$ cat config.mk
export PLATFORM = asap7
export DESIGN_NAME = weather_fsm_param
export DESIGN_NICKNAME = d
export VERILOG_FILES = /design/src/rtl/weather_fsm_param.sv
export SDC_FILE = /design/constraint.sdc
export NUM_CORES = 1
export LEC_CHECK = 0
export BUFFER_PORTS_ARGS = -buffer_cell BUFx2_ASAP7_75t_R
export CAP_MARGIN = 10
export CORE_MARGIN = 1
export CORE_UTILIZATION = 53
export CORNER = BC
export DETAILED_ROUTE_END_ITERATION = 10
export PLACE_DENSITY = 0.79
export SETUP_SLACK_MARGIN = 40.0
export SKIP_CTS_REPAIR_TIMING = 1
export SLEW_MARGIN = 20
export SYNTH_ARGS = -nofsm -noshare
export SYNTH_HDL_FRONTEND = slang
export SYNTH_SLANG_ARGS = --single-unit
$ cat constraint.sdc
# times in ps, capacitances in fF
create_clock -name clock -period 250 [get_ports clock]
set_clock_uncertainty 15 [all_clocks]
set_input_delay 37.5 -clock clock [delete_from_list [all_inputs] [get_ports clock]]
set_output_delay 37.5 -clock clock [all_outputs]
set_load 2 [all_outputs]
$ cat src/rtl/weather_fsm_param.sv
// weather_fsm_param: parametrised month/weather Moore machine with registered
// outputs. Seven month states are driven by snow/rain/cloud flags and a
// temperature sample; a minimum-dwell counter blocks early exits, enable
// gates every transition, and encoding 7 recovers to JANUARY.
// Optional feature macro: WEATHER_FSM_TRANS_CNT_EN adds a saturating count of
// real state changes on trans_cnt (tied to 0 when the macro is undefined).
module weather_fsm_param #(
    parameter int TEMP_W    = 7,
    parameter int T_COLD    = 30,
    parameter int T_WARM    = 50,
    parameter int T_HOT     = 80,
    parameter int MIN_DWELL = 0,
    parameter int CNT_W     = 8
) (
    input  logic              clock,
    input  logic              reset_n,
    input  logic              enable,
    input  logic              snow,
    input  logic              rain,
    input  logic              cloud,
    input  logic [TEMP_W-1:0] temp,
    output logic [2:0]        state_o,
    output logic              a,
    output logic              b,
    output logic              c,
    output logic              changed,
    output logic [7:0]        dwell_cnt,
    output logic [CNT_W-1:0]  trans_cnt
);

    typedef enum logic [2:0] {
        ST_JAN = 3'd0,
        ST_FEB = 3'd1,
        ST_MAR = 3'd2,
        ST_APR = 3'd3,
        ST_MAY = 3'd4,
        ST_JUN = 3'd5,
        ST_JUL = 3'd6,
        ST_ILL = 3'd7
    } state_t;

    localparam logic [TEMP_W-1:0] COLD_TH   = TEMP_W'(T_COLD);
    localparam logic [TEMP_W-1:0] WARM_TH   = TEMP_W'(T_WARM);
    localparam logic [TEMP_W-1:0] HOT_TH    = TEMP_W'(T_HOT);
    localparam logic [7:0]        DWELL_MAX = 8'(MIN_DWELL);

    // Registers hold raw encodings so the illegal value 7 is representable.
    logic [2:0] state_q, state_d, cand;
    logic [2:0] abc_q, abc_d;
    logic       changed_q, changed_d;
    logic [7:0] dwell_q, dwell_d;
    logic       move;
    logic       dwell_ok;

    // Candidate next state from the current month and the weather inputs
    always_comb begin
        cand = ST_JAN;
        case (state_q)
            ST_JAN: begin
                if (snow)                cand = (temp > COLD_TH) ? ST_JAN : ST_FEB;
                else if (temp > WARM_TH) cand = ST_JUL;
                else                     cand = ST_JUN;
            end
            ST_FEB: begin
                if (snow)      cand = ST_JAN;
                else if (rain) cand = ST_MAR;
                else           cand = ST_FEB;
            end
            ST_MAR: cand = ST_APR;
            ST_APR: begin
                if (cloud)     cand = rain ? ST_MAY : ST_JAN;
                else if (snow) cand = ST_MAR;
                else           cand = ST_APR;
            end
            ST_MAY: begin
                if (!cloud)    cand = ST_JUN;
                else if (rain) cand = ST_MAR;
                else           cand = ST_JUL;
            end
            ST_JUN: cand = rain ? ST_JUN : ST_JUL;
            ST_JUL: begin
                if (snow)               cand = ST_JAN;
                else if (rain)          cand = ST_MAR;
                else if (temp > HOT_TH) cand = ST_JUL;
                else                    cand = ST_JUN;
            end
            default: cand = ST_JAN;
        endcase
    end

    // Transition gate, dwell update and next-state Moore output decode
    always_comb begin
        // dwell_q never exceeds DWELL_MAX, so equality means "dwell satisfied".
        dwell_ok  = (dwell_q == DWELL_MAX);
        state_d   = state_q;
        if (state_q == ST_ILL)      state_d = ST_JAN;
        else if (enable && dwell_ok) state_d = cand;
        move      = (state_d != state_q);
        changed_d = move;
        if (move)          dwell_d = 8'd0;
        else if (!dwell_ok) dwell_d = dwell_q + 8'd1;
        else               dwell_d = dwell_q;
        case (state_d)
            ST_JAN:  abc_d = 3'b100;
            ST_FEB:  abc_d = 3'b110;
            ST_MAR:  abc_d = 3'b111;
            ST_APR:  abc_d = 3'b011;
            ST_MAY:  abc_d = 3'b110;
            ST_JUN:  abc_d = 3'b110;
            ST_JUL:  abc_d = 3'b010;
            default: abc_d = 3'b000;
        endcase
    end

    // State, registered outputs, change pulse and dwell counter
    always_ff @(posedge clock or negedge reset_n) begin
        if (!reset_n) begin
            state_q   <= ST_JAN;
            abc_q     <= 3'b100;
            changed_q <= 1'b0;
            dwell_q   <= 8'd0;
        end else begin
            state_q   <= state_d;
            abc_q     <= abc_d;
            changed_q <= changed_d;
            dwell_q   <= dwell_d;
        end
    end

`ifdef WEATHER_FSM_TRANS_CNT_EN
    logic [CNT_W-1:0] trans_q, trans_d;

    // Saturating count of real state changes, recovery included
    always_comb begin
        trans_d = trans_q;
        if (move && (trans_q != {CNT_W{1'b1}})) trans_d = trans_q + CNT_W'(1);
    end

    // Transition counter register
    always_ff @(posedge clock or negedge reset_n) begin
        if (!reset_n) trans_q <= '0;
        else          trans_q <= trans_d;
    end

    assign trans_cnt = trans_q;
`else
    assign trans_cnt = '0;
`endif

    assign state_o   = state_q;
    assign {a, b, c} = abc_q;
    assign changed   = changed_q;
    assign dwell_cnt = dwell_q;

endmodule

### Word level (Yosys, flattened, before mapping)

Cells that the tools add are included.

| storage, ports and cells | value |
|---|---|
| bits in registers | 15 |

| cells by class | value |
|---|---|
| equal/unequal tests | 15 |
| reduce and logical (&&, ||, !) cells | 5 |
| magnitude comparators | 3 |
| $add $sub $neg | 1 |
| muxes and demuxes | 20 |

Operator list:

| operator | count |
|---|---|
| 3-bit 2-to-1 mux | 9 |
| 3-bit equality test (second input constant) | 7 |
| 3-bit case mux with 7 select lines | 1 |
| 8-bit 2-to-1 mux | 2 |
| 3-bit case mux with 5 select lines | 1 |
| 3-bit by 2-bit equality test with 1-bit output (second input constant) | 4 |
| 2-bit 2-to-1 mux | 5 |
| 8-bit by 1-bit adder with 8-bit output (second input constant) | 1 |
| 8-bit zero test | 1 |
| 7-bit by 5-bit > comparator with 1-bit output (second input constant) | 1 |
| 7-bit by 6-bit > comparator with 1-bit output (second input constant) | 1 |
| 7-bit > comparator (second input constant) | 1 |
| 3-bit by 1-bit equality test with 1-bit output (second input constant) | 2 |
| 3-bit zero test | 2 |
| 3-bit inequality test | 1 |
| 3-bit OR reduction | 1 |
| 1-bit 2-to-1 mux | 2 |
| 2-bit inequality test (second input constant) | 1 |
| 1-bit logical AND | 1 |

### Logic depth before layout (Yosys ltp)

| depth | value |
|---|---|
| depth after elaboration | 10 |
| gate-level depth with buffers | 8 |
| depth with buffers taken out | 7 |

### Worst setup path before layout

Ideal clock, no wire load.

| timing | value |
|---|---|
| path kind | input to register |
| from | input port rain |
| to | register abc_q[0] |
| required time | 229.1 ps |
| setup slack | 25.9 ps |
| cell stages on the path | 8 |
| arrival | 203.1 ps |
| setup time | 5.9 ps |
| path through | BUFx6f -> OR4x1 -> OA22x2 -> OA211x2 -> OR5x1 -> NAND2x2 -> INVx4 -> OA211x2 |

| on the way | value |
|---|---|
| cells in the longest elaborated chain, start to end | 8 |

RTL lines:

| element | RTL line | text |
|---|---|---|
| start, declared | 19 | `input logic rain,` |
| 3-bit 2-to-1 mux or 2-bit 2-to-1 mux (tied branches) | 83, 66 |  |
| 3-bit 2-to-1 mux or 2-bit 2-to-1 mux (tied branches) | 82, 65 |  |
| 3-bit case mux with 7 select lines (*) | 58 | `case (state_q)` |
| 3-bit 2-to-1 mux (*) | 97 | `else if (enable && dwell_ok) state_d = cand;` |
| 3-bit 2-to-1 mux (*) | 96 | `if (state_q == ST_ILL) state_d = ST_JAN;` |
| named net state_d[1] | 48 | `logic [2:0] state_q, state_d, cand;` |
| 3-bit equality test or 3-bit by 1-bit equality test with 1-bit output (tied branches) | 103 | `case (state_d)` |
| 3-bit OR reduction (no source line) | n/a |  |
| 3-bit case mux with 5 select lines (*) | 103 |  |
| named net abc_d[0] | 49 | `logic [2:0] abc_q, abc_d;` |
| end signal, assigned | 119 | `abc_q <= 3'b100;` |
| end signal, assigned | 124 | `abc_q <= abc_d;` |
| end, declared | 49 |  |

The timed path passes the listed nets; every way through them passes the cells marked *.
A chain may end at the register's enable or synchronous reset.

### Final worst setup path

| timing | value |
|---|---|
| from | register state_q[1] (netlist: state_o[1]) |
| to | register abc_q[0] |

| on the way | value |
|---|---|
| cells in the longest elaborated chain, start to end | 7 |

RTL lines:

| element | RTL line | text |
|---|---|---|
| start, declared | 48 |  |
| start signal, assigned | 123 | `state_q <= state_d;` |
| 3-bit equality test, or another cell as far along | 58 |  |
| 3-bit case mux with 7 select lines | 58 |  |
| 3-bit 2-to-1 mux | 97 |  |
| 3-bit 2-to-1 mux (*) | 96 |  |
| named net state_d[1] | 48 |  |
| 3-bit equality test or 3-bit by 1-bit equality test with 1-bit output (tied branches) | 103 |  |
| 3-bit OR reduction (no source line) | n/a |  |
| 3-bit case mux with 5 select lines (*) | 103 |  |
| named net abc_d[0] | 49 |  |

Marked as above.

==> impl_summary.md <==
Run status
The flow ran to the end, and the final reports show no timing, DRC or antenna violations.

CTS
The largest buffer count on any clock path is 2. The TritonCTS clock tree is built. Clock tree synthesis found a total of 15 sinks. The master cell of the clock root buffer is BUFx2_ASAP7_75t_R. The clock slew at the register clock pins of the worst setup and hold paths is 19 ps.

The source-to-sink clock delay at the later pin of the worst-skew pair is 31 ps. In this run, CTS created clock tree buffers numbering 3. The H-tree level count is 1.

Synth
The mean area per synthesized cell is 0.123 sq um. The top cell type by area accounts for 34.3% of the synthesized area. The most common cell in the synthesized netlist is INVx1_ASAP7_75t_R. In the post-synthesis netlist, the biggest area contributors are DFFASRHQNx1_ASAP7_75t_R 34%, AND2x2_ASAP7_75t_R 5.3%, AND3x1_ASAP7_75t_R 5.3%.

After synthesis the cells add up to 16.6 sq um. The register area share after synthesis is 34.3%. By count the netlist is led by 19 x INVx1_ASAP7_75t_R, 15 x DFFASRHQNx1_ASAP7_75t_R, 12 x BUFx2_ASAP7_75t_R. The dominant synthesized flop cell is DFFASRHQNx1_ASAP7_75t_R. The number of distinct standard cells referenced by the synthesized netlist is 33. The top cell type by total area after synthesis is DFFASRHQNx1_ASAP7_75t_R. In the synthesized netlist, the number of instances is 135.

For this run, the number of Yosys warnings is 1. Of all flip-flops after synthesis, the portion carrying an async set or reset was 100%. The post-synthesis sequential element count is 15.

Drt
After the first detailed-routing iteration, the DRC count stood at 60. The count of nets left with antenna violations once routing finished came out at 0. The total routed wirelength is 361 um. The average via count per standard cell is 6.03. Dividing the detail-routed wire length by the instance count gives 1.52 um. Summing over every cut layer, the via total after detailed routing is 1,428. The first-pass iteration count of the detailed router is 3. For this run, design rule violations remaining after detail routing come to 0.

Power
The worst-case IR drop observed on VDD is 17,100 uV. For this design the static power due to leakage is 0.0134 uW. The power density over the cells is 24,200 mW/mm^2.

Global route
Entering global routing, the biggest net connects 16 pins. The total overflow left after global routing is 0. The first global-routing pass estimated 577 um of wire. The global-route usage over all layers is 7.62%.

The via count of the first global-routing pass is 1,346.

Floorplanning
The die covers 57.7 sq um. The initial cell density of the core is 55.2%. The height of the die is 7.60 um. The die is 7.60 um wide. The area inside the core boundary is 30.0 sq um.

During I/O placement, the number of pins put on the boundary was 36. The floorplan has 20 rows.

Layout
The net count reported at finish is 211. In the final layout, the share of cells above drive strength 1 is 46.7%. The area growth from synthesis to layout is 35.8%. The non-filler instance count after layout is 237.

The post-layout utilization of the core is 75.0%. The number of diodes is 0.

Place
The count of buffers inserted at the top-level ports is 27. The post-placement setup slack is 17.6 ps. The routability congestion estimate is 0.522.

After detailed placement, the design holds a cell count of 214. The half-perimeter wire length of the detailed placement result is 274 um.

STA
The post-layout minimum cycle time is 219 ps. Headroom to the max-slew limit came out at 84.7%. The final setup violation count is 0. The achievable clock frequency is 4.57 GHz. The worst path uses 87.5% of the clock period.

The count of final max-slew check failures is 0. Setup repair after global routing could not meet its margin everywhere. The final hold violation count is 0. On the final layout, the worst hold slack is 5.10 ps. For the pin with the worst max-slew slack, the measured transition is 49.0 ps.

Setup slack closes at 31.2 ps. In the final timing run, aggregate negative setup slack is 0 ps.

Worst setup path
The largest single stage delay on the critical path is 52 ps. The worst setup path is launched from a flip-flop. The data arrival at the endpoint of the critical path is 233 ps.

STA classifies the critical path endpoint as a flip-flop. Traced cell by cell, the critical path runs through BUFx6f, BUFx6f, AND4x1, OA211x2, OR5x1, NAND2x2, INVx4, OA211x2. The slowest cell on the critical path is DFFASRHQNx1_ASAP7_75t_R. In this run the worst path has a maximum fanout of 7. The data required time of the critical path is 264 ps.

The critical path is of the reg -> reg type.

Min path
The min-delay analysis places its worst path in the category in -> async.

Run
The number of violations of the max-capacitance limit is 0.
==> logic make-up after synthesis <==
group,count (synthesis),share of synthesized area [%]
other,2,0.527
AO/OA/AOI/OAI,25,17.9
flip-flops,15,34.3
XOR/XNOR,4,3.87
AND/OR/NAND/NOR,56,31.7
buffers and inverters,33,11.7
==> registers in the layout, summed over array words and instances, names as in the netlist <==
signal,count
abc_q,3
dwell_cnt,8
state_o,3
changed,1
==> power by group <==
part / switching, uW / internal [uW] / leakage, uW
combinational: 192 / 192 / 0.0115
sequential: 12.4 / 100 / 0.00163
clock: 28.5 / 21.3 / 0.000174
total: 233 / 313 / 0.0134
==> metrics by stage <==
stage,instance area (sq um),power [uW]
global route,22.5,563
floorplan,17.8,377
CTS,20.3,477
detailed placement,20.0,428
global placement,20.0,423
finish,22.5,546
==> routing by layer <==
metal / GRT usage, % / part of all wire (%) / wire, um / vias to the layer above
M7: 0 / 0 / 0 / -
M6: 0 / 0 / 0 / 0
M2: 15.7 / 33 / 120 / 753
M4: 2.85 / 10 / 37 / 22
M3: 16.3 / 52 / 187 / 96
M5: 2.26 / 4.2 / 15 / 0
M1: - / - / - / 557
==> layout make-up <==
type                       count  area (sq um)
inverter                      20         0.919
clock buffer                   4         0.292
tap                           40          1.17
fill                         159          7.51
sequential                    15          5.69
timing repair buffer          50          4.23
multi-input combinational     85          9.23
tie                           23          1.01
==> worst max-delay path: cells and delay by family (launching register included) <==
| kind | cells | cell delay (ps) |
|---|---|---|
| AOI/OAI and AO/OA | 2 | 46 |
| buffers and inverters | 3 | 39 |
| DFF | 1 | 52 |
| and+or+nand+nor | 3 | 63 |
==> cells in the final DEF (no fill, tap or decap) <==
cell / n
INVx4_ASAP7_75t_R: 1
OR2x2_ASAP7_75t_R: 4
TIEHIx1_ASAP7_75t_R: 15
NOR2x1_ASAP7_75t_R: 3
AND5x2_ASAP7_75t_R: 1
XOR2x2_ASAP7_75t_R: 1
INVx1_ASAP7_75t_R: 19
TIELOx1_ASAP7_75t_R: 8
NAND3x1_ASAP7_75t_R: 1
BUFx2_ASAP7_75t_R: 32
OA21x2_ASAP7_75t_R: 3
AOI22x1_ASAP7_75t_R: 1
AOI221x1_ASAP7_75t_R: 1
NAND2x2_ASAP7_75t_R: 2
AO21x1_ASAP7_75t_R: 5
OAI21x1_ASAP7_75t_R: 2
AO32x1_ASAP7_75t_R: 1
OA33x2_ASAP7_75t_R: 1
AND3x2_ASAP7_75t_R: 1
OR5x1_ASAP7_75t_R: 3
BUFx3_ASAP7_75t_R: 17
OR4x1_ASAP7_75t_R: 3
BUFx4f_ASAP7_75t_R: 1
AO22x1_ASAP7_75t_R: 1
AOI21x1_ASAP7_75t_R: 2
AND3x1_ASAP7_75t_R: 9
DFFASRHQNx1_ASAP7_75t_R: 15
OA22x2_ASAP7_75t_R: 2
AND2x2_ASAP7_75t_R: 10
XNOR2x2_ASAP7_75t_R: 3
AO221x2_ASAP7_75t_R: 1
OA211x2_ASAP7_75t_R: 5
OR3x1_ASAP7_75t_R: 3
NAND2x1_ASAP7_75t_R: 8
BUFx6f_ASAP7_75t_R: 4
AND4x1_ASAP7_75t_R: 5
OR3x2_ASAP7_75t_R: 2
NOR2x2_ASAP7_75t_R: 1
==> worst paths after layout <==
| path | startpoint | endpoint | slack [ps] | cells past startpoint |
|---|---|---|---|---|
| setup / recovery | state_o[1] | abc_q[0] | 31 | 8 |
| hold reg to reg | dwell_cnt[5] | dwell_cnt[6] | 45 | 3 |
| setup reg to reg | state_o[1] | abc_q[0] | 31 | 8 |
| min in group clock | enable | abc_q[0] | 22 | 3 |
| hold / removal | reset_n | state_o[2] | 5 | 2 |
| max in group asynchronous | reset_n | abc_q[2] | 188 | 2 |
(Power assumes the default switching activity.)
